This design was run with a modified .lib file in place of the original IHP SG13G2 PDK's. Gate delays, capacitances and power were changed (see the excerpt below), so these are not the results of the original IHP SG13G2. The PDK's .lef, .gds and wire RC files are unchanged.

$ cat config.mk
export PLATFORM = ihp-sg13g2
export DESIGN_NAME = mesh_match_responder_flat
export DESIGN_NICKNAME = d
export VERILOG_FILES = /design/src/rtl/mesh_match_responder_if.sv /design/src/rtl/mesh_match_responder.sv /design/src/flat_wrapper.sv
export SDC_FILE = /design/constraint.sdc
export NUM_CORES = 1
export LEC_CHECK = 0
export ABC_CLOCK_PERIOD_IN_PS = 1410
export BUFFER_PORTS_ARGS = -buffer_cell sg13g2_buf_2
export CAP_MARGIN = 10
export CORE_UTILIZATION = 50
export CTS_CLUSTER_DIAMETER = 60
export DETAILED_ROUTE_END_ITERATION = 8
export GPL_ROUTABILITY_DRIVEN = 0
export LIB_FILES = /design/modified/sg13g2_stdcell_typ_1p20V_25C.lib
export PLACE_DENSITY = 0.8
export SLEW_MARGIN = 20
export SYNTH_ARGS = -nofsm -noshare
export SYNTH_HDL_FRONTEND = slang
export SYNTH_SLANG_ARGS = --single-unit
export TNS_END_PERCENT = 5
$ cat constraint.sdc
create_clock -name clk -period 1.41 [get_ports clk]
set_input_delay 0 -clock clk [delete_from_list [all_inputs] [get_ports clk]]
set_output_delay 0 -clock clk [all_outputs]
set_load 0.01 [all_outputs]
$ cat src/rtl/mesh_match_responder_if.sv
// Bundle of the router-side, match-PE-side and status signals of the mesh match responder.
// slave is the responder's view; master is the view of the surrounding router/PE/environment.
interface mesh_match_responder_if #(
  parameter int unsigned X_SIZE          = 8,
  parameter int unsigned Y_SIZE          = 8,
  parameter int unsigned ADDR_WIDTH      = 24,
  parameter int unsigned TAG_WIDTH       = 4,
  parameter int unsigned MATCH_LEN_WIDTH = 8,
  parameter int unsigned MAX_OUTSTANDING = 4
);
  localparam int unsigned XW        = $clog2(X_SIZE);
  localparam int unsigned YW        = $clog2(Y_SIZE);
  localparam int unsigned JOB_IDX_W = XW + YW - 1;
  localparam int unsigned W         = 2 * ADDR_WIDTH + TAG_WIDTH + JOB_IDX_W;
  localparam int unsigned CW        = $clog2(MAX_OUTSTANDING) + 1;

  logic                       i_net_valid;
  logic [XW-1:0]              i_net_dst_x;
  logic [YW-1:0]              i_net_dst_y;
  logic [W-1:0]               i_net_payload;
  logic                       i_net_ready;

  logic                       o_req_valid;
  logic [ADDR_WIDTH-1:0]      o_req_head_addr;
  logic [ADDR_WIDTH-1:0]      o_req_history_addr;
  logic                       o_req_ready;

  logic                       i_resp_valid;
  logic [MATCH_LEN_WIDTH-1:0] i_resp_match_len;
  logic                       i_resp_ready;

  logic                       o_net_valid;
  logic [XW-1:0]              o_net_dst_x;
  logic [YW-1:0]              o_net_dst_y;
  logic [W-1:0]               o_net_payload;
  logic                       o_net_ready;

  logic [CW-1:0]              o_outstanding;
  logic                       o_err_non_request;

  modport slave (
    input  i_net_valid, i_net_dst_x, i_net_dst_y, i_net_payload,
    output i_net_ready,
    output o_req_valid, o_req_head_addr, o_req_history_addr,
    input  o_req_ready,
    input  i_resp_valid, i_resp_match_len,
    output i_resp_ready,
    output o_net_valid, o_net_dst_x, o_net_dst_y, o_net_payload,
    input  o_net_ready,
    output o_outstanding, o_err_non_request
  );

  modport master (
    output i_net_valid, i_net_dst_x, i_net_dst_y, i_net_payload,
    input  i_net_ready,
    input  o_req_valid, o_req_head_addr, o_req_history_addr,
    output o_req_ready,
    output i_resp_valid, i_resp_match_len,
    input  i_resp_ready,
    input  o_net_valid, o_net_dst_x, o_net_dst_y, o_net_payload,
    output o_net_ready,
    input  o_outstanding, o_err_non_request
  );
endinterface

$ cat src/rtl/mesh_match_responder.sv
// Mesh network interface for a shared match PE: forwards match requests to the PE and turns
// in-order results plus saved {tag, job_idx} context into response packets for the job PE.
module mesh_match_responder #(
  parameter int unsigned X_SIZE          = 8,
  parameter int unsigned Y_SIZE          = 8,
  parameter int unsigned ADDR_WIDTH      = 24,
  parameter int unsigned TAG_WIDTH       = 4,
  parameter int unsigned MATCH_LEN_WIDTH = 8,
  parameter int unsigned MAX_OUTSTANDING = 4
) (
  input logic                   clk,
  input logic                   rst,
  mesh_match_responder_if.slave bus
);
  localparam int unsigned XW        = $clog2(X_SIZE);
  localparam int unsigned YW        = $clog2(Y_SIZE);
  localparam int unsigned JOB_IDX_W = XW + YW - 1;
  localparam int unsigned W         = 2 * ADDR_WIDTH + TAG_WIDTH + JOB_IDX_W;
  localparam int unsigned PW        = $clog2(MAX_OUTSTANDING);
  localparam int unsigned CW        = PW + 1;
  localparam int unsigned CTXW      = TAG_WIDTH + JOB_IDX_W;

  logic [ADDR_WIDTH-1:0] in_head, in_hist;
  logic [TAG_WIDTH-1:0]  in_tag;
  logic [JOB_IDX_W-1:0]  in_job;
  assign {in_head, in_hist, in_tag, in_job} = bus.i_net_payload;

  logic                  req_valid_q, req_valid_d;
  logic [ADDR_WIDTH-1:0] head_q, head_d, hist_q, hist_d;

  logic [CTXW-1:0]       ctx_mem_q [MAX_OUTSTANDING];
  // Pointers carry one extra bit so full and empty differ when the low bits match.
  logic [PW:0]           wr_ptr_q, wr_ptr_d, rd_ptr_q, rd_ptr_d;
  logic                  ctx_empty;
  logic [TAG_WIDTH-1:0]  ctx_tag;
  logic [JOB_IDX_W-1:0]  ctx_job;

  logic                  net_valid_q, net_valid_d;
  logic [XW-1:0]         dst_x_q, dst_x_d;
  logic [YW-1:0]         dst_y_q, dst_y_d;
  logic [W-1:0]          payload_q, payload_d;

  logic [CW-1:0]         ctx_count_q, ctx_count_d;
  logic                  err_q, err_d;

  logic net_ready, net_fire, is_req, push;
  logic resp_ready, resp_fire, out_fire;

  assign ctx_empty          = (wr_ptr_q == rd_ptr_q);
  assign {ctx_tag, ctx_job} = ctx_mem_q[rd_ptr_q[PW-1:0]];

  assign is_req     = bus.i_net_dst_y[0];
  assign net_ready  = !rst && (!req_valid_q || bus.o_req_ready)
                      && (ctx_count_q < CW'(MAX_OUTSTANDING));
  assign net_fire   = bus.i_net_valid && net_ready;
  assign push       = net_fire && is_req;
  assign resp_ready = !ctx_empty && (!net_valid_q || bus.o_net_ready);
  assign resp_fire  = bus.i_resp_valid && resp_ready;
  assign out_fire   = net_valid_q && bus.o_net_ready;

  always_comb begin
    req_valid_d = req_valid_q;
    head_d      = head_q;
    hist_d      = hist_q;
    wr_ptr_d    = wr_ptr_q;
    rd_ptr_d    = rd_ptr_q;
    net_valid_d = net_valid_q;
    dst_x_d     = dst_x_q;
    dst_y_d     = dst_y_q;
    payload_d   = payload_q;
    ctx_count_d = ctx_count_q;
    err_d       = err_q | (net_fire & ~is_req);

    if (req_valid_q && bus.o_req_ready) req_valid_d = 1'b0;
    if (push) begin
      req_valid_d = 1'b1;
      head_d      = in_head;
      hist_d      = in_hist;
      wr_ptr_d    = wr_ptr_q + 1'b1;
    end

    if (out_fire) net_valid_d = 1'b0;
    if (resp_fire) begin
      net_valid_d = 1'b1;
      rd_ptr_d    = rd_ptr_q + 1'b1;
      dst_x_d     = ctx_job[XW-1:0];
      // Bit 0 clear marks the packet as a response.
      dst_y_d     = {ctx_job[JOB_IDX_W-1:XW], 1'b0};
      payload_d   = W'({bus.i_resp_match_len, ctx_tag});
    end

    unique case ({push, out_fire})
      2'b10:   ctx_count_d = ctx_count_q + 1'b1;
      2'b01:   ctx_count_d = ctx_count_q - 1'b1;
      default: ctx_count_d = ctx_count_q;
    endcase
  end

  always_ff @(posedge clk) begin
    if (rst) begin
      req_valid_q <= 1'b0;
      head_q      <= '0;
      hist_q      <= '0;
      wr_ptr_q    <= '0;
      rd_ptr_q    <= '0;
      net_valid_q <= 1'b0;
      dst_x_q     <= '0;
      dst_y_q     <= '0;
      payload_q   <= '0;
      ctx_count_q <= '0;
      err_q       <= 1'b0;
    end else begin
      req_valid_q <= req_valid_d;
      head_q      <= head_d;
      hist_q      <= hist_d;
      wr_ptr_q    <= wr_ptr_d;
      rd_ptr_q    <= rd_ptr_d;
      net_valid_q <= net_valid_d;
      dst_x_q     <= dst_x_d;
      dst_y_q     <= dst_y_d;
      payload_q   <= payload_d;
      ctx_count_q <= ctx_count_d;
      err_q       <= err_d;
    end
  end

  always_ff @(posedge clk) begin
    if (!rst && push) ctx_mem_q[wr_ptr_q[PW-1:0]] <= {in_tag, in_job};
  end

  assign bus.i_net_ready        = net_ready;
  assign bus.o_req_valid        = req_valid_q;
  assign bus.o_req_head_addr    = head_q;
  assign bus.o_req_history_addr = hist_q;
  assign bus.i_resp_ready       = resp_ready;
  assign bus.o_net_valid        = net_valid_q;
  assign bus.o_net_dst_x        = dst_x_q;
  assign bus.o_net_dst_y        = dst_y_q;
  assign bus.o_net_payload      = payload_q;
  assign bus.o_outstanding      = ctx_count_q;
  assign bus.o_err_non_request  = err_q;
endmodule

$ cat src/flat_wrapper.sv
// flat-port wrapper written by rule: the top's interface ports become plain ports
module mesh_match_responder_flat 
#(
  parameter int unsigned X_SIZE          = 8,
  parameter int unsigned Y_SIZE          = 8,
  parameter int unsigned ADDR_WIDTH      = 24,
  parameter int unsigned TAG_WIDTH       = 4,
  parameter int unsigned MATCH_LEN_WIDTH = 8,
  parameter int unsigned MAX_OUTSTANDING = 4
)
  (clk, rst, bus_i_net_valid, bus_i_net_dst_x, bus_i_net_dst_y, bus_i_net_payload, bus_i_net_ready, bus_o_req_valid, bus_o_req_head_addr, bus_o_req_history_addr, bus_o_req_ready, bus_i_resp_valid, bus_i_resp_match_len, bus_i_resp_ready, bus_o_net_valid, bus_o_net_dst_x, bus_o_net_dst_y, bus_o_net_payload, bus_o_net_ready, bus_o_outstanding, bus_o_err_non_request);
  mesh_match_responder_if #(.X_SIZE(X_SIZE), .Y_SIZE(Y_SIZE), .ADDR_WIDTH(ADDR_WIDTH), .TAG_WIDTH(TAG_WIDTH), .MATCH_LEN_WIDTH(MATCH_LEN_WIDTH), .MAX_OUTSTANDING(MAX_OUTSTANDING)) bus_i ();
  input logic clk;
  input logic rst;
  input wire logic [$bits(bus_i.i_net_valid)-1:0] bus_i_net_valid;
  input wire logic [$bits(bus_i.i_net_dst_x)-1:0] bus_i_net_dst_x;
  input wire logic [$bits(bus_i.i_net_dst_y)-1:0] bus_i_net_dst_y;
  input wire logic [$bits(bus_i.i_net_payload)-1:0] bus_i_net_payload;
  output wire logic [$bits(bus_i.i_net_ready)-1:0] bus_i_net_ready;
  output wire logic [$bits(bus_i.o_req_valid)-1:0] bus_o_req_valid;
  output wire logic [$bits(bus_i.o_req_head_addr)-1:0] bus_o_req_head_addr;
  output wire logic [$bits(bus_i.o_req_history_addr)-1:0] bus_o_req_history_addr;
  input wire logic [$bits(bus_i.o_req_ready)-1:0] bus_o_req_ready;
  input wire logic [$bits(bus_i.i_resp_valid)-1:0] bus_i_resp_valid;
  input wire logic [$bits(bus_i.i_resp_match_len)-1:0] bus_i_resp_match_len;
  output wire logic [$bits(bus_i.i_resp_ready)-1:0] bus_i_resp_ready;
  output wire logic [$bits(bus_i.o_net_valid)-1:0] bus_o_net_valid;
  output wire logic [$bits(bus_i.o_net_dst_x)-1:0] bus_o_net_dst_x;
  output wire logic [$bits(bus_i.o_net_dst_y)-1:0] bus_o_net_dst_y;
  output wire logic [$bits(bus_i.o_net_payload)-1:0] bus_o_net_payload;
  input wire logic [$bits(bus_i.o_net_ready)-1:0] bus_o_net_ready;
  output wire logic [$bits(bus_i.o_outstanding)-1:0] bus_o_outstanding;
  output wire logic [$bits(bus_i.o_err_non_request)-1:0] bus_o_err_non_request;
  assign bus_i.i_net_valid = bus_i_net_valid;
  assign bus_i.i_net_dst_x = bus_i_net_dst_x;
  assign bus_i.i_net_dst_y = bus_i_net_dst_y;
  assign bus_i.i_net_payload = bus_i_net_payload;
  assign bus_i_net_ready = bus_i.i_net_ready;
  assign bus_o_req_valid = bus_i.o_req_valid;
  assign bus_o_req_head_addr = bus_i.o_req_head_addr;
  assign bus_o_req_history_addr = bus_i.o_req_history_addr;
  assign bus_i.o_req_ready = bus_o_req_ready;
  assign bus_i.i_resp_valid = bus_i_resp_valid;
  assign bus_i.i_resp_match_len = bus_i_resp_match_len;
  assign bus_i_resp_ready = bus_i.i_resp_ready;
  assign bus_o_net_valid = bus_i.o_net_valid;
  assign bus_o_net_dst_x = bus_i.o_net_dst_x;
  assign bus_o_net_dst_y = bus_i.o_net_dst_y;
  assign bus_o_net_payload = bus_i.o_net_payload;
  assign bus_i.o_net_ready = bus_o_net_ready;
  assign bus_o_outstanding = bus_i.o_outstanding;
  assign bus_o_err_non_request = bus_i.o_err_non_request;
  mesh_match_responder #(.X_SIZE(X_SIZE), .Y_SIZE(Y_SIZE), .ADDR_WIDTH(ADDR_WIDTH), .TAG_WIDTH(TAG_WIDTH), .MATCH_LEN_WIDTH(MATCH_LEN_WIDTH), .MAX_OUTSTANDING(MAX_OUTSTANDING)) u_core (.clk(clk), .rst(rst), .bus(bus_i));
endmodule
$ cat ihp-sg13g2_excerpts/config.mk
# From ihp-sg13g2/config.mk (excerpt)
# A value set with ?= is a default, which the design's own settings replace.
export DONT_USE_CELLS += \
sg13g2_lgcp_1 \
sg13g2_sighold \
sg13g2_slgcp_1 \
sg13g2_dfrbp_2
export CORE_MARGIN ?= 17.5
export PLACE_DENSITY ?= 0.65
export MIN_ROUTING_LAYER    ?= Metal2
export MAX_ROUTING_LAYER    ?= Metal5
$ cat ihp-sg13g2_excerpts/tech.lef
# From ihp-sg13g2/lef/sg13g2_tech.lef (excerpt)
LAYER Metal2
  TYPE ROUTING ;
  DIRECTION VERTICAL ;
  PITCH 0.48 ;
  WIDTH 0.20 ;
END Metal2
LAYER Metal3
  TYPE ROUTING ;
  DIRECTION HORIZONTAL ;
  PITCH 0.42 ;
  WIDTH 0.20 ;
END Metal3
LAYER Metal4
  TYPE ROUTING ;
  DIRECTION VERTICAL ;
  PITCH 0.48 ;
  WIDTH 0.20 ;
END Metal4
LAYER Metal5
  TYPE ROUTING ;
  DIRECTION HORIZONTAL ;
  PITCH 0.42 ;
  WIDTH 0.20 ;
END Metal5
# From ihp-sg13g2/lef/sg13g2_stdcell.lef (excerpt)
SITE CoreSite
  CLASS CORE ;
  SIZE 0.48 BY 3.78 ;
END CoreSite
$ cat ihp-sg13g2_excerpts/setRC.tcl
# From ihp-sg13g2/setRC.tcl (excerpt)
# kohm/um and pF/um, for estimates until the routed wires are extracted.
set_layer_rc -layer Metal2 -resistance 2.53519E-03 -capacitance 1.69121E-04
set_layer_rc -layer Metal3 -resistance 1.54329E-03 -capacitance 1.82832E-04
set_layer_rc -layer Metal4 -resistance 6.31424E-04 -capacitance 1.66454E-04
set_layer_rc -layer Metal5 -resistance 6.84051E-04 -capacitance 8.57431E-05
set_wire_rc -signal -resistance 2.07259E-03 -capacitance 1.73072E-04
set_wire_rc -clock -resistance 2.48603E-03 -capacitance 1.44812E-04
$ cat ihp-sg13g2_excerpts/modified/cells.lib
/* Modified .lib (not the original IHP SG13G2 values) */
/* Excerpt of the modified library that the flow read. It holds, for a selection of cell families,
   the type with the most instances after synthesis (run 1). Some cells of the worst setup path
   after synthesis (run 1) are included. Delay tables are given for some arcs of that path, cut to
   the rows and columns near its slews and loads. Where several tables fit an arc's edges, the
   slowest sets its delay; tables that set no delay on this path are left out. The other tables are
   samples, cut to their first index points. Other cells, attributes and tables are omitted. */
/* /design/modified/sg13g2_stdcell_typ_1p20V_25C.lib (modified) */
library (sg13g2_stdcell_typ_1p20V_25C) {
  delay_model : table_lookup;
  capacitive_load_unit (1,pf);
  leakage_power_unit : "1pW";
  time_unit : "1ns";
  voltage_unit : "1V";
  nom_voltage : 1.2;
  power_lut_template (POWER_7x7ds1) {
    variable_1 : input_transition_time;
    variable_2 : total_output_net_capacitance;
  }
  lu_table_template (TIMING_DELAY_7x7ds1) {
    variable_1 : input_net_transition;
    variable_2 : total_output_net_capacitance;
  }
  power_lut_template (passive_POWER_7x1ds1) {
    variable_1 : input_transition_time;
  }
  cell (sg13g2_a21oi_1) {
    area : 9.072;
    cell_leakage_power : 67.5414;
    pin (Y) {
      direction : "output";
      function : "!((A1*A2)+B1)";
      timing () {
        related_pin : "A1";
        timing_sense : negative_unate;
        timing_type : combinational;
        cell_rise (TIMING_DELAY_7x7ds1) {
          index_1 ("0.0186, 0.0966, 0.174");
          index_2 ("0.001, 0.0234");
          values ( \
            "0.0525394, 0.200147", \
            "0.0813655, 0.236501", \
            "0.097145, 0.267066" \
          );
        }
      }
    }
    pin (A1) {
      direction : "input";
      capacitance : 0.00349615;
    }
    pin (A2) {
      direction : "input";
      capacitance : 0.00353741;
    }
    pin (B1) {
      direction : "input";
      capacitance : 0.00333882;
    }
  }
  cell (sg13g2_and2_1) {
    area : 9.072;
    cell_leakage_power : 70.1811;
    pin (X) {
      direction : "output";
      function : "(A*B)";
      timing () {
        related_pin : "A";
        timing_sense : positive_unate;
        timing_type : combinational;
        cell_rise (TIMING_DELAY_7x7ds1) {
          index_1 ("0.0186, 0.0966, 0.174");
          index_2 ("0.001, 0.0234");
          values ( \
            "0.078894, 0.160748", \
            "0.1172, 0.200212", \
            "0.142337, 0.226332" \
          );
        }
      }
    }
    pin (A) {
      direction : "input";
      capacitance : 0.00325448;
    }
    pin (B) {
      direction : "input";
      capacitance : 0.00324623;
    }
  }
  cell (sg13g2_buf_1) {
    area : 7.2576;
    cell_leakage_power : 45.23;
    pin (X) {
      direction : "output";
      function : "A";
    }
    pin (A) {
      direction : "input";
      capacitance : 0.00282924;
    }
  }
  cell (sg13g2_buf_2) {
    area : 9.072;
    pin (X) {
      direction : "output";
      function : "A";
      timing () {
        related_pin : "A";
        timing_sense : positive_unate;
        timing_type : combinational;
        cell_fall (TIMING_DELAY_7x7ds1) {
          index_1 ("0.0186, 0.0966, 0.174");
          index_2 ("0.001, 0.0468");
          values ( \
            "0.0738677, 0.148307", \
            "0.117768, 0.19378", \
            "0.14663, 0.224947" \
          );
        }
      }
    }
    pin (A) {
      direction : "input";
      capacitance : 0.00327407;
    }
  }
  cell (sg13g2_buf_4) {
    area : 14.5152;
    pin (X) {
      direction : "output";
      function : "A";
      timing () {
        related_pin : "A";
        timing_sense : positive_unate;
        timing_type : combinational;
        cell_rise (TIMING_DELAY_7x7ds1) {
          index_1 ("0.0966, 0.174");
          index_2 ("0.001, 0.0936");
          values ( \
            "0.1362, 0.229118", \
            "0.171903, 0.267814" \
          );
        }
      }
    }
    pin (A) {
      direction : "input";
      capacitance : 0.00462769;
    }
  }
  cell (sg13g2_dfrbpq_1) {
    area : 48.9888;
    cell_leakage_power : 193.996;
    pin (Q) {
      direction : "output";
      function : "IQ";
      timing () {
        related_pin : "CLK";
        timing_sense : non_unate;
        timing_type : rising_edge;
        cell_fall (TIMING_DELAY_7x7ds1) {
          index_1 ("0.0186, 0.0966");
          index_2 ("0.001, 0.0234");
          values ( \
            "0.121885, 0.165203", \
            "0.151596, 0.195014" \
          );
        }
      }
    }
    pin (CLK) {
      direction : "input";
      capacitance : 0.00301895;
      internal_power () {
        rise_power (passive_POWER_7x1ds1) {
          index_1 ("0.0186, 0.0966");
          values ( \
            "0.0146922, 0.0141785" \
          );
        }
      }
    }
    pin (D) {
      direction : "input";
      capacitance : 0.00154739;
    }
    pin (RESET_B) {
      direction : "input";
      capacitance : 0.00554446;
    }
    ff (IQ,IQN) {
      clear : "RESET_B'";
      clocked_on : "CLK";
      next_state : "D";
    }
  }
  cell (sg13g2_inv_1) {
    area : 5.4432;
    cell_leakage_power : 50.4026;
    pin (Y) {
      direction : "output";
      function : "!(A)";
      timing () {
        related_pin : "A";
        timing_sense : negative_unate;
        timing_type : combinational;
        cell_rise (TIMING_DELAY_7x7ds1) {
          index_1 ("0.0186, 0.0966, 0.174");
          index_2 ("0.001, 0.0234");
          values ( \
            "0.0252946, 0.104423", \
            "0.0489951, 0.156676", \
            "0.0608349, 0.198067" \
          );
        }
      }
    }
    pin (A) {
      direction : "input";
      capacitance : 0.00358431;
    }
  }
  cell (sg13g2_mux2_1) {
    area : 18.144;
    cell_leakage_power : 123.169;
    pin (X) {
      direction : "output";
      function : "(!S*A0)+(S*A1)";
      timing () {
        related_pin : "S";
        timing_sense : negative_unate;
        timing_type : combinational;
        when : "(A0 * !A1)";
        cell_fall (TIMING_DELAY_7x7ds1) {
          index_1 ("0.0186, 0.0966, 0.174");
          index_2 ("0.001, 0.0234");
          values ( \
            "0.108113, 0.159654", \
            "0.134154, 0.185638", \
            "0.150747, 0.202139" \
          );
        }
      }
      internal_power () {
        related_pin : "S";
        rise_power (POWER_7x7ds1) {
          index_1 ("0.0186, 0.0966, 0.174");
          index_2 ("0.001, 0.0234, 0.039");
          values ( \
            "0.0105291, 0.0109705, 0.0110024", \
            "0.0104231, 0.0108422, 0.01091", \
            "0.0103869, 0.0107239, 0.0107953" \
          );
        }
      }
    }
    pin (A0) {
      direction : "input";
      capacitance : 0.00336447;
    }
    pin (A1) {
      direction : "input";
      capacitance : 0.00349038;
    }
    pin (S) {
      direction : "input";
      capacitance : 0.00611088;
    }
  }
  cell (sg13g2_nand2_1) {
    area : 7.2576;
    cell_leakage_power : 45.4975;
    pin (Y) {
      direction : "output";
      function : "!(A*B)";
      internal_power () {
        related_pin : "B";
        rise_power (POWER_7x7ds1) {
          index_1 ("0.0186, 0.0966, 0.174");
          index_2 ("0.001, 0.0234");
          values ( \
            "0.00230178, 0.00247588", \
            "0.00212177, 0.00231524", \
            "0.00225905, 0.00224248" \
          );
        }
      }
    }
    pin (A) {
      direction : "input";
      capacitance : 0.00279935;
    }
    pin (B) {
      direction : "input";
      capacitance : 0.00288878;
    }
  }
  cell (sg13g2_nand4_1) {
    area : 10.8864;
    pin (Y) {
      direction : "output";
      function : "!(A*B*C*D)";
      timing () {
        related_pin : "D";
        timing_sense : negative_unate;
        timing_type : combinational;
        cell_fall (TIMING_DELAY_7x7ds1) {
          index_1 ("0.0186, 0.0966, 0.174");
          index_2 ("0.001, 0.0234");
          values ( \
            "0.11448, 0.360028", \
            "0.150136, 0.400179", \
            "0.17457, 0.432542" \
          );
        }
      }
    }
    pin (A) {
      direction : "input";
      capacitance : 0.0027849;
    }
    pin (B) {
      direction : "input";
      capacitance : 0.00292003;
    }
    pin (C) {
      direction : "input";
      capacitance : 0.0029382;
    }
    pin (D) {
      direction : "input";
      capacitance : 0.00290936;
    }
  }
  cell (sg13g2_nor2_1) {
    area : 7.2576;
    cell_leakage_power : 69.6557;
    pin (Y) {
      direction : "output";
      function : "!(A+B)";
    }
    pin (A) {
      direction : "input";
      capacitance : 0.00322312;
    }
    pin (B) {
      direction : "input";
      capacitance : 0.0030942;
    }
  }
  cell (sg13g2_nor2_2) {
    area : 10.8864;
    pin (Y) {
      direction : "output";
      function : "!(A+B)";
      timing () {
        related_pin : "A";
        timing_sense : negative_unate;
        timing_type : combinational;
        cell_rise (TIMING_DELAY_7x7ds1) {
          index_1 ("0.0186, 0.0966, 0.174");
          index_2 ("0.001, 0.0234");
          values ( \
            "0.0520009, 0.140188", \
            "0.0828011, 0.180705", \
            "0.0984593, 0.212164" \
          );
        }
      }
    }
    pin (A) {
      direction : "input";
      capacitance : 0.00615152;
    }
    pin (B) {
      direction : "input";
      capacitance : 0.00594058;
    }
  }
  cell (sg13g2_nor3_2) {
    area : 16.3296;
    pin (Y) {
      direction : "output";
      function : "!(A+B+C)";
      timing () {
        related_pin : "C";
        timing_sense : negative_unate;
        timing_type : combinational;
        cell_rise (TIMING_DELAY_7x7ds1) {
          index_1 ("0.0186, 0.0966, 0.174");
          index_2 ("0.001, 0.0468");
          values ( \
            "0.0611132, 0.334654", \
            "0.0917762, 0.373347", \
            "0.110604, 0.413751" \
          );
        }
      }
    }
    pin (A) {
      direction : "input";
      capacitance : 0.00610527;
    }
    pin (B) {
      direction : "input";
      capacitance : 0.00609691;
    }
    pin (C) {
      direction : "input";
      capacitance : 0.00590616;
    }
  }
  cell (sg13g2_o21ai_1) {
    area : 9.072;
    cell_leakage_power : 59.5208;
    pin (Y) {
      direction : "output";
      function : "!((A1+A2)*B1)";
      timing () {
        related_pin : "A1";
        timing_sense : negative_unate;
        timing_type : combinational;
        cell_rise (TIMING_DELAY_7x7ds1) {
          index_1 ("0.0186, 0.0966");
          index_2 ("0.001, 0.0234, 0.039");
          values ( \
            "0.0594889, 0.199028, 0.294576", \
            "0.08486, 0.227868, 0.323668" \
          );
        }
      }
    }
    pin (A1) {
      direction : "input";
      capacitance : 0.00306811;
    }
    pin (A2) {
      direction : "input";
      capacitance : 0.00303995;
    }
    pin (B1) {
      direction : "input";
      capacitance : 0.00292076;
    }
  }
  cell (sg13g2_or3_1) {
    area : 12.7008;
    cell_leakage_power : 96.3192;
    pin (X) {
      direction : "output";
      function : "(A+B+C)";
      timing () {
        related_pin : "A";
        timing_sense : positive_unate;
        timing_type : combinational;
        cell_rise (TIMING_DELAY_7x7ds1) {
          index_1 ("0.0186, 0.0966, 0.174");
          index_2 ("0.001, 0.0234, 0.039");
          values ( \
            "0.0742399, 0.152027, 0.202293", \
            "0.121258, 0.199499, 0.249719", \
            "0.153225, 0.232721, 0.282898" \
          );
        }
      }
    }
    pin (A) {
      direction : "input";
      capacitance : 0.00298336;
    }
    pin (B) {
      direction : "input";
      capacitance : 0.00290677;
    }
    pin (C) {
      direction : "input";
      capacitance : 0.00276354;
    }
  }
  cell (sg13g2_tiehi) {
    area : 7.2576;
    cell_leakage_power : 31.3557;
    pin (L_HI) {
      direction : "output";
      function : "1";
    }
  }
  cell (sg13g2_xnor2_1) {
    area : 14.5152;
    cell_leakage_power : 87.6452;
    pin (Y) {
      direction : "output";
      function : "!(A^B)";
      timing () {
        related_pin : "A";
        timing_sense : non_unate;
        timing_type : combinational;
        cell_rise (TIMING_DELAY_7x7ds1) {
          index_1 ("0.0186, 0.0966, 0.174");
          index_2 ("0.001, 0.0234");
          values ( \
            "0.0505884, 0.173366", \
            "0.0762022, 0.203282", \
            "0.0921139, 0.229121" \
          );
        }
      }
    }
    pin (A) {
      direction : "input";
      capacitance : 0.00646506;
    }
    pin (B) {
      direction : "input";
      capacitance : 0.00585156;
    }
  }
}
The following results are with the modified .lib, not the original.
Word level (Yosys, flattened, before mapping):

Memory sizes are Yosys's and may differ from the RTL's. A register that Yosys moved wholly into a read port is not among the register bits.
Cells that the tools add are included.

* register bits: 72
* memory bits (writable): 36
* input port bits: 77
* output and inout port bits: 119
* logic and storage cells: 46
* memories: 1

Memories
* u_core.ctx_mem_q: depth 4, bits a word 9, rd ports 1, clocked after Yosys merged registers in 1, write ports 1, line mesh_match_responder.sv:31 `logic [CTXW-1:0] ctx_mem_q [MAX_OUTSTANDING];`

* $add $sub $neg: 4
* $lt $le $gt $ge: 1
* equal/unequal tests: 3
* multiplexer cells: 7
* bitwise gates (word level): 3
* reductions and logical operators: 18

Operators with widths (count)
* $add A3 B1 Y3 const B: 3
* $logic_and A1 B1 Y1: 9
* $mux W1: 6
* $pmux W3 S2: 1
* $reduce_bool A2 Y1: 3
* $logic_not A1 Y1: 4
* $eq A3 B3 Y1: 1
* $lt A3 B3 Y1 const B: 1
* $sub A3 B1 Y3 const B: 1
* $eq A2 B1 Y1 const B: 1
* $eq A2 B2 Y1 const B: 1
* $logic_or A1 B1 Y1: 2
* $and A1 B1 Y1: 1
* $not A1 Y1: 1
* $or A1 B1 Y1: 1

Longest topological paths before layout:

Gate-level depths: netlist (run 1).

* depth after elaboration: 9
* mapped depth: 7

Worst setup path after synthesis (run 1):

OpenSTA, ideal clock, no wires.

* kind: reg-to-reg
* from: register u_core.ctx_count_q[2] (netlist: u_core.bus.o_outstanding[2])
* to: memory u_core.ctx_mem_q[0][0] in the netlist's numbering
* arrival: 1.062 ns
* data required time: 1.316 ns
* slack: 0.254 ns
* stages on the path, launching flop included: 7
* buffers on the path: 2
* clock period less this slack: 1.156 ns
* cells stage by stage: dfrbpq_1 > nor2_2 > nand4_1 > buf_2 > nor3_2 > buf_4 > mux2_1

* cells in the longest elaborated chain, start to end: 7

Ends and longest elaborated chain
* start, declared: line mesh_match_responder.sv:43 `logic [CW-1:0] ctx_count_q, ctx_count_d;`
* start signal, assigned: line mesh_match_responder.sv:122 `ctx_count_q <= ctx_count_d;`
* $lt A3 B3 Y1: line mesh_match_responder.sv:54 `&& (ctx_count_q < CW'(MAX_OUTSTANDING));`
* $logic_and A1 B1 Y1: line mesh_match_responder.sv:54
* $logic_and A1 B1 Y1: line mesh_match_responder.sv:55 `assign net_fire = bus.i_net_valid && net_ready;`
* $logic_and A1 B1 Y1: line mesh_match_responder.sv:56 `assign push = net_fire && is_req;`
* $logic_and A1 B1 Y1: line mesh_match_responder.sv:128 `if (!rst && push) ctx_mem_q[wr_ptr_q[PW-1:0]] <= {in_tag, in_job};`
* $mux W1: line mesh_match_responder.sv:128
* $mux W1 (not written as such): line mesh_match_responder.sv:128
* end, declared: line mesh_match_responder.sv:31

No other way between the ends.

Worst setup path after layout (run 1):

* from: register u_core.wr_ptr_q[1]
* to: output port bus_i_resp_ready

* cells in the longest elaborated chain, start to end: 3

Ends and longest elaborated chain
* start, declared: line mesh_match_responder.sv:33 `logic [PW:0] wr_ptr_q, wr_ptr_d, rd_ptr_q, rd_ptr_d;`
* start signal, assigned: line mesh_match_responder.sv:116 `wr_ptr_q <= wr_ptr_d;`
* $eq A3 B3 Y1: line mesh_match_responder.sv:49 `assign ctx_empty = (wr_ptr_q == rd_ptr_q);`
* $logic_not A1 Y1: line mesh_match_responder.sv:57 `assign resp_ready = !ctx_empty && (!net_valid_q || bus.o_net_ready);`
* $logic_and A1 B1 Y1: line mesh_match_responder.sv:57
* end, declared: line flat_wrapper.sv:26 `output wire logic [$bits(bus_i.i_resp_ready)-1:0] bus_i_resp_ready;`

No other way between the ends.

Cells and area after synthesis (run 1), for the excerpt's cell types:

Cells by type
* dfrbpq_1: count 113, total area 5535.7 µm²
* nand2_1: count 100, total area 725.8 µm²
* a21oi_1: count 70, total area 635.0 µm²
* buf_1: count 60, total area 435.5 µm²
* mux2_1: count 43, total area 780.2 µm²
* o21ai_1: count 19, total area 172.4 µm²
* buf_2: count 18, total area 163.3 µm²
* nor2_1: count 6, total area 43.5 µm²
* xnor2_1: count 5, total area 72.6 µm²
* buf_4: count 4, total area 58.1 µm²
* and2_1: count 3, total area 27.2 µm²
* inv_1: count 3, total area 16.3 µm²
* nor3_2: count 2, total area 32.7 µm²
* nand4_1: count 2, total area 21.8 µm²
* or3_1: count 1, total area 12.7 µm²
* nor2_2: count 1, total area 10.9 µm²
* tiehi: count 1, total area 7.3 µm²
* other types (11): count 47, total area 729.4 µm²
* total: count 498, total area 9480.2 µm²

Slew, load and delay along the worst setup path after synthesis (run 1):

OpenSTA, ideal clock, no wires.

* kind: reg-to-reg
* clock arrival at the launching flip-flop: 0.0000 ns

Arcs
* dfrbpq_1: arc CLK -> Q, transitions rise -> fall, input transition 0.0000 ns, output load 0.0207 pF, cell delay 0.1529 ns
* nor2_2: arc A -> Y, transitions fall -> rise, input transition 0.0560 ns, output load 0.0130 pF, cell delay 0.1166 ns
* nand4_1: arc D -> Y, transitions rise -> fall, input transition 0.0973 ns, output load 0.0032 pF, cell delay 0.1751 ns
* buf_2: arc A -> X, transitions fall -> fall, input transition 0.1110 ns, output load 0.0364 pF, cell delay 0.1822 ns
* nor3_2: arc C -> Y, transitions fall -> rise, input transition 0.0828 ns, output load 0.0048 pF, cell delay 0.1097 ns
* buf_4: arc A -> X, transitions rise -> rise, input transition 0.1011 ns, output load 0.0555 pF, cell delay 0.1931 ns
* mux2_1: arc S -> X, transitions rise -> fall, input transition 0.0880 ns, output load 0.0016 pF, cell delay 0.1326 ns

* arrival: 1.0622 ns
* data required time: 1.3158 ns
* slack: 0.2536 ns

The following results are with the modified .lib, not the original.
==> metrics.yaml, run 1 <==
synthesis:
  synth_top_area_frac: 0.584
  yosysTopAreaCell: "dfrbpq_1"
  syn-cell-area_um2: 9480
  yosys_warnings: 2
  syn_inst: 498
  ys_seq_area_frac: 0.584
  ys_types: 28
  synth_area_per_cell_um2: 19.0
  ys_ff_latch: 113
  ys.flop_type: "dfrbpq_1"
  synthTopCellsByArea: "dfrbpq_1 (58%), mux2_1 (8.2%), nand2_1 (7.7%)"
floorplanning:
  die_area_um2: 29800
  start_util: 0.507
  fp-row-count: 36
  io_pins: 196
  die_w_um: 173
  tap_cells: 0
  fp.dieH_um: 173
  core_um2: 18700
critical_path:
  r2r_start: "u_core.wr_ptr_q[1]$_SDFFE_PP0P_"
  path_max_fanout: 7
  worstSetupPathType: "register to primary output"
  r2r_end: "u_core.bus.o_net_valid$_SDFFE_PP0P_"
  cp.required_ps: 1410
  reg2reg_depth: 7
  start_kind: "register"
  worstPathArrival_ps: 1380
  critPathCaptureType: "primary output"
  rrSetupSlack_ps: 40
timing:
  min_period_ps: 1380
  drv_fanout: 1
  fin_ws_ps: 31.4
  final-max-slew-violation-count: 0
  period_share: 0.978
  relSlewSlack: 0.876
  grt_setup_unrepaired: "yes"
  fin_skew_ps: 17.3
  setup_tns_ps: 0
  finalSetupViolations: 0
  tightest_slew_ps: 311
  max_freq_mhz: 725
  finalHoldViolations: 0
final_layout:
  num-nets-final: 984
  syn_to_final_growth_pct: 48.2
  final_util: 0.752
  stdcell_count: 920
  drive_gt1_frac: 0.261
  mostFrequentLayoutCells: "buf_2 (175), tiehi (113), dfrbpq_1 (110)"
  diodes: 0
  layout_commonest_cell: "buf_2"
power_and_ir_drop:
  p_leak_uw: 0.201
  vdd_drop_max_mv: 10.0
  power_uw: 10800
  power_density_nw_per_um2: 768
cts:
  cts-root-buf: "buf_4"
  clock_path_buffers: 3
  numCtsBuffers: 49
  clock_sinks: 113
  htreeDepth: 5
  cts_tree: "built"
  clk_latency_ps: 590
  path_clk_slew_ps: 50
routing:
  vias: 4927
  route.detailed.drc: 0
  dr.pass1.iters: 5
  wl_metal4_mm: 1.72
  drt-total-wl_mm: 25.7
  detail_route.wl_per_cell_um: 27.9
  ant_nets: 0
  vias_per_cell: 5.36
  wl_metal3_mm: 9.80
  wl_metal2_mm: 14.2
  top_layer: "Metal5"
  drt_iter0_drc: 407
place:
  io_buffers: 144
  place_ws_ps: 68.7
  hpwl_mm: 16.1
  place_inst: 777
grt:
  grt_use_total: 0.114
  grt_max_degree: 17
  grt_pass1_vias: 4890
  grt_overflow: 0
  antenna_found_initial: 0
  grt_pass1_wl_mm: 37.4
min_path:
  hold_depth: 3
  hold_path.class: "input port to register"
  min_to: "u_core.ctx_mem_q[0][3]$_DFFE_PP_"
  min_from: "bus_i_net_payload[3]"
status:
  violations: "max-fanout violations"
  outcome: "finished with violations"
run:
  max-cap-violations: 0
==> Yosys cell counts, types with 2 or more instances <==
cell type  instances
dfrbpq_1         113
xnor2_1            5
mux4_1             9
nor2b_1            5
buf_1             60
buf_4              4
buf_2             18
o21ai_1           19
nand3_1           21
nand2_1          100
nand4_1            2
and2_1             3
a21oi_1           70
nor2_1             6
inv_1              3
and3_1             2
nand3b_1           3
nand2b_1           2
nor3_2             2
mux2_1            43
==> stage by stage <==
step / hold slack (ps) / instance area [um2]
after CTS: 70.4 / 14000
final: 82.9 / 14000
after global routing: 52.3 / 14000
after global placement: 200 / 11800
after floorplan: 101 / 10600
after detailed placement: 205 / 11800
==> where the power goes <==
part	switching, uW	internal [uW]
logic	417	540
clock network	1190	2400
registers	94.4	6150
==> routing by layer <==
metal / GRT usage / vias to the layer above
Metal1: - / 2412
Metal5: 0 / -
Metal3: 0.150 / 226
Metal4: 0.00798 / 4
Metal2: 0.317 / 2285
==> registers in the layout (all words and copies together) (netlist names) <==
register	cells
u_core.bus.o_req_head_addr	24
u_core.bus.o_net_dst_x	3
u_core.bus.o_net_dst_y	2
u_core.bus.o_net_payload	12
u_core.bus.o_req_valid	1
u_core.rd_ptr_q	3
u_core.bus.o_err_non_request	1
u_core.bus.o_req_history_addr	24
u_core.wr_ptr_q	3
u_core.ctx_mem_q	36
u_core.bus.o_outstanding	3
u_core.bus.o_net_valid	1
==> worst max-delay path, cell delays in order, from the launching register on <==
cell      delay [ps]
dfrbpq_2         190
xnor2_1          110
nand3_1          120
buf_2            150
and2_1           120
buf_2            120
==> worst max-delay path by stage <==
stage | from | endpoint | slack [ps] | cells past startpoint
3_5_place_dp | u_core.bus.o_outstanding[2]$_SDFFE_PP0P_ | u_core.bus.o_req_history_addr[18]$_SDFFE_PP0P_ | 70 | 7
2_1_floorplan | u_core.bus.o_outstanding[2]$_SDFFE_PP0P_ | u_core.ctx_mem_q[0][0]$_DFFE_PP_ | 250 | 6
5_1_grt | u_core.wr_ptr_q[1]$_SDFFE_PP0P_ | bus_i_resp_ready | -80 | 5
3_3_place_gp | u_core.bus.o_outstanding[2]$_SDFFE_PP0P_ | u_core.ctx_mem_q[1][0]$_DFFE_PP_ | 90 | 6
6_report | u_core.wr_ptr_q[1]$_SDFFE_PP0P_ | bus_i_resp_ready | 30 | 5
4_1_cts | u_core.wr_ptr_q[1]$_SDFFE_PP0P_ | bus_i_resp_ready | 9 | 5
==> kinds of logic (layout without fill, tap and decap cells) <==
group,count (synthesis),count (layout),share of synthesized area
AOI/OAI and AO/OA,89,89,0.0852
buffers and inverters,86,351,0.0735
DFF,113,113,0.584
xor gates and xnor gates,6,6,0.00919
muxes,52,52,0.118
other,2,159,0.00153
and+or+nand+nor,150,150,0.128
==> final cells by class <==
cell class,instances,area (um2)
timing repair buffer,284,3110
multi-input combinational,297,3240
clock buffer,64,992
fill,730,4640
inverter,3,16.3
tie,159,1150
sequential,113,5540
==> what timing repair did <==
item,CTS,global route
endpoints found under the setup margin,1,53
endpoints found under the hold margin,104,0
pin swaps,0,5
hold buffers,72,0
gates resized for setup,2,12
setup buffers,3,5
No activity file was read; power rests on OpenSTA's default activity.
==> inputs of run 2 (changes only) <==
- ABC_CLOCK_PERIOD_IN_PS: 1410 -> 1600
- clock period: 1.41 -> 1.6 ns (I/O delays scaled with it)
The following results are with the modified .lib, not the original.
==> run 2 against run 1 <==
Net effect:
- the flow still finishes with violations (max-fanout violations)
- via count down 1.5%
- total power down 12%
- setup slack better by 58 ps
- critical path depth up 1
- clock skew down 1.3 ps
- largest power group unchanged
- highest routed layer is now Metal4
==> metrics.yaml, run 2 (same netlist as run 1, synthesis figures left out) <==
status:
  outcome: "finished with violations"
  violations: "max-fanout violations"
place:
  hpwl_mm: 16.1
  place_ws_ps: 115
  place_area_um2: 11700
  io_buffers: 144
power_and_ir_drop:
  power_density_nw_per_um2: 679
  p_int_uw: 7990
  vdd_drop_max_mv: 9.91
  pwr-share-comb: 0.087
  seqPwrFrac: 0.581
  sw_frac_of_total: 0.156
  switchingPower_uw: 1480
  p_leak_uw: 0.201
  pwr-share-clk: 0.332
critical_path:
  critPathCaptureType: "register"
  slowest_stage: "dlygate4sd3_1"
  worstSetupPathType: "register to register"
  slowest_delay_ps: 480
  cp.required_ps: 2080
  start_kind: "register"
  path_cells: "nor2_2 -> and4_2 -> buf_8 -> nand2_1 -> dlygate4sd3_1 -> a21oi_1"
  worstPathArrival_ps: 1990
  path_max_fanout: 8
timing:
  min_period_ps: 1510
  relSlewSlack: 0.825
  finalHoldViolations: 0
  period_share: 0.944
  setup_tns_ps: 0
  finalSetupViolations: 0
  fin_ws_ps: 89.7
  max_freq_mhz: 662
  final-max-slew-violation-count: 0
  drv_fanout: 1
  tightest_slew_ps: 440
  grt_setup_unrepaired: "yes"
  fin_skew_ps: 16.1
cts:
  clock_sinks: 113
  numCtsBuffers: 49
  clock_path_buffers: 3
  clk_latency_ps: 590
  htreeDepth: 5
  path_clk_slew_ps: 50
  cts-root-buf: "buf_4"
  cts_tree: "built"
final_layout:
  drive_gt1_frac: 0.249
  diodes: 0
  multi_input_area_um2: 3240
  seqCellArea_um2: 5540
  mostFrequentLayoutCells: "buf_2 (163), tiehi (113), dfrbpq_1 (111)"
  fill_cells: 765
  postLayoutCellArea_um2: 13900
  largest_register_ffs: 36
  layout_commonest_cell: "buf_2"
  syn_to_final_growth_pct: 47.1
  num-nets-final: 972
grt:
  grt_pass1_wl_mm: 37.5
  grt_overflow: 0
  grt_pass1_vias: 4977
  grt_use_total: 0.113
  antenna_found_initial: 0
  grt_max_degree: 17
floorplanning:
  io_pins: 196
  fp.dieH_um: 173
  start_util: 0.507
  fp-row-count: 36
  tap_cells: 0
  die_area_um2: 29800
  die_w_um: 173
  core_um2: 18700
routing:
  detail_route.wl_per_cell_um: 27.9
  route.detailed.drc: 0
  vias_per_cell: 5.34
  drt_iter0_drc: 265
  drt-total-wl_mm: 25.3
  dr.pass1.iters: 4
  vias: 4853
  ant_nets: 0
min_path:
  hold_path.class: "input port to register"
run:
  max-cap-violations: 0
==> run 2: layout make-up <==
cell class | count | area share
clock buffers | 64 | 0.0712
multi-input cells | 297 | 0.232
inverters | 3 | 0.00117
tie cells | 159 | 0.0827
repair buffers | 272 | 0.216
flip-flops and latches | 113 | 0.397
==> run 2: power groups by stage <==
stage | logic, uW | clock network (uW) | registers (uW)
2_1_floorplan | 425 | 0 | 5550
3_3_place_gp | 626 | 0 | 5560
3_5_place_dp | 639 | 0 | 5570
4_1_cts | 789 | 3120 | 5500
5_1_grt | 883 | 3300 | 5520
6_report | 823 | 3140 | 5510
==> run 2: metrics by stage <==
| stage | power, uW | hold WS (ps) | utilization | instances |
|---|---|---|---|---|
| 5_1_grt | 9700 | 52.5 | 0.747 | 908 |
| 6_report | 9470 | 71.9 | 0.747 | 908 |
| 4_1_cts | 9410 | 57.5 | 0.746 | 908 |
| 2_1_floorplan | 5980 | 101 | - | 655 |
| 3_5_place_dp | 6210 | 204 | 0.627 | 769 |
| 3_3_place_gp | 6190 | 201 | 0.627 | 769 |
==> run 2: timing repair <==
item,in CTS,in global routing
setup buffers,1,0
setup endpoints to repair,1,24
endpoints found under the hold margin,102,0
pin swaps,1,2
resized for setup,0,7
hold buffers,74,0
==> run 2: worst paths after layout <==
check                                            from                                          to  slack (ps)  depth (start not counted)
min reg2reg          u_core.ctx_mem_q[0][2]$_DFFE_PP_            u_core.ctx_mem_q[0][2]$_DFFE_PP_         250                          1
max reg2reg  u_core.bus.o_outstanding[2]$_SDFFE_PP0P_  u_core.bus.o_req_head_addr[5]$_SDFFE_PP0P_          90                          6
max          u_core.bus.o_outstanding[2]$_SDFFE_PP0P_  u_core.bus.o_req_head_addr[5]$_SDFFE_PP0P_          90                          6
min                              bus_i_net_payload[5]            u_core.ctx_mem_q[2][5]$_DFFE_PP_          70                          3
==> run 2: routing by layer <==
layer	wire length (um)	global-route usage	vias up
Metal1	-	-	2393
Metal5	0	0	-
Metal2	14200	0.314	2261
Metal3	9690	0.150	199
Metal4	1480	0.00860	0
==> run 2: critical path, delay by kind of cell, from the launching register on <==
family                 cells  cell delay, ps
DFF                        1             160
and+or+nand+nor            3             550
buffers and inverters      2             620
AOI/OAI and AO/OA          1              80
==> inputs of run 3 (changes only) <==
- CORE_UTILIZATION: 50 -> 40
- PLACE_DENSITY: 0.8 -> 0.66
- RECOVER_POWER: default -> 50
The following results are with the modified .lib, not the original.
==> run 3 against run 2 <==
Net effect:
- the run still ends with max-fanout violations unresolved
- die area grew 20%
- first-iteration DRC count is 11% lower
- total power up 23%
- clock-buffer cell count did not move
- cell count rose by 0.33%
- critical path type unchanged
- critical endpoint is now u_core.bus.o_net_valid$_SDFFE_PP0P_
- highest routed layer unchanged
==> metrics.yaml, run 3 (same netlist as run 1, synthesis figures left out) <==
cts:
  path_clk_slew_ps: 30
  htreeDepth: 5
  clock_sinks: 113
  clk_latency_ps: 500
  numCtsBuffers: 49
  cts_tree: "built"
  cts-root-buf: "buf_8"
  clock_path_buffers: 3
floorplanning:
  die_area_um2: 35700
  fp.dieH_um: 189
  fp-row-count: 40
  tap_cells: 0
  die_w_um: 189
  core_um2: 23200
  io_pins: 196
  start_util: 0.408
place:
  place_ws_ps: 76.1
  hpwl_mm: 16.6
  io_buffers: 144
timing:
  period_share: 0.938
  setup_tns_ps: 0
  relSlewSlack: 0.864
  finalHoldViolations: 0
  grt_setup_unrepaired: "no"
  drv_fanout: 1
  min_period_ps: 1500
  final-max-slew-violation-count: 0
  finalSetupViolations: 0
  fin_ws_ps: 99.8
  fin_skew_ps: 5.64
  tightest_slew_ps: 340
  max_freq_mhz: 667
final_layout:
  drive_gt1_frac: 0.160
  layout_commonest_cell: "buf_1"
  num-nets-final: 975
  syn_to_final_growth_pct: 52.0
  largest_register_ffs: 36
  diodes: 0
  mostFrequentLayoutCells: "buf_1 (123), dfrbpq_1 (113), tiehi (113)"
critical_path:
  start_kind: "register"
  path_buf_inv: 1
  worstPathArrival_ps: 1910
  critPathLaunch: "u_core.rd_ptr_q[0]$_SDFFE_PP0P_"
  slowest_stage: "dlygate4sd3_1"
  critPathCaptureType: "register"
  rrSetupSlack_ps: 100
  path_cells: "xnor2_1 -> nand3_1 -> nand2_1 -> a21oi_1 -> dlygate4sd3_1"
  path_max_fanout: 5
  worstSetupPathType: "register to register"
  r2r_start: "u_core.rd_ptr_q[0]$_SDFFE_PP0P_"
  critPathTopFamily: "buffers and inverters"
  cp.required_ps: 2010
  slowest_delay_ps: 480
routing:
  detail_route.wl_per_cell_um: 25.6
  drt_iter0_drc: 237
  ant_nets: 0
  vias: 4513
  dr.pass1.iters: 4
  vias_per_cell: 4.95
  route.detailed.drc: 0
  drt-total-wl_mm: 23.3
grt:
  antenna_found_initial: 0
  grt_pass1_vias: 4879
  grt_max_degree: 17
  grt_overflow: 0
  grt_use_total: 0.0885
  grt_pass1_wl_mm: 35.7
min_path:
  hold_path.class: "input port to register"
  min_from: "bus_i_net_payload[7]"
power_and_ir_drop:
  power_density_nw_per_um2: 806
  vdd_drop_max_mv: 6.93
  power_uw: 11600
  p_leak_uw: 0.334
status:
  outcome: "finished with violations"
  violations: "max-fanout violations"
run:
  max-cap-violations: 0
## run 3: tightest hold or removal path, stage by stage
cell and delay (ps):
dlygate4sd3_1 420, buf_2 120, mux2_1 80
## run 3: power breakdown
| part | total, uW | internal (uW) | switching (uW) |
|---|---|---|---|
| registers | 5520 | 5440 | 79.7 |
| clock network | 5310 | 3980 | 1330 |
| logic | 780 | 435 | 345 |
## run 3: cell type report
type / count / area, um2
Sequential cell: 113 / 5540
Inverter: 3 / 16.3
Timing Repair Buffer: 275 / 2830
Multi-Input combinational cell: 297 / 3230
Fill cell: 1181 / 8820
Clock buffer: 64 / 1640
Tie cell: 159 / 1150
## run 3: final timing paths
| path | to | depth (start not counted) |
|---|---|---|
| setup / recovery | u_core.bus.o_net_valid$_SDFFE_PP0P_ | 5 |
| setup reg to reg | u_core.bus.o_net_valid$_SDFFE_PP0P_ | 5 |
| hold / removal | u_core.ctx_mem_q[1][7]$_DFFE_PP_ | 3 |
| hold reg to reg | u_core.ctx_mem_q[3][1]$_DFFE_PP_ | 1 |
## run 3: repair_timing
item,4_1_cts,5_1_grt
setup buffers,0,0
setup endpoints to repair,0,8
gates resized for setup,0,2
hold endpoints to repair,102,0
hold buffers,73,0
## run 3: per-stage QoR
| step | hold WS, ps | instance area, um2 | utilization | std cells |
|---|---|---|---|---|
| finish | 160 | 14400 | 0.620 | 911 |
| floorplan | 101 | 10600 | - | 655 |
| global route | 141 | 14400 | 0.620 | 911 |
| detailed placement | 208 | 11700 | 0.504 | 774 |
| global placement | 202 | 11700 | 0.504 | 774 |
| CTS | 135 | 14500 | 0.626 | 911 |
## run 3: routing by layer
metal / global-route usage / up-vias / wire length, um / share of wire
Metal3: 0.132 / 59 / 9850 / 0.42
Metal5: 0 / - / 0 / 0
Metal2: 0.233 / 2053 / 13200 / 0.56
Metal1: - / 2401 / - / -
Metal4: 0 / 0 / 287 / 0.012
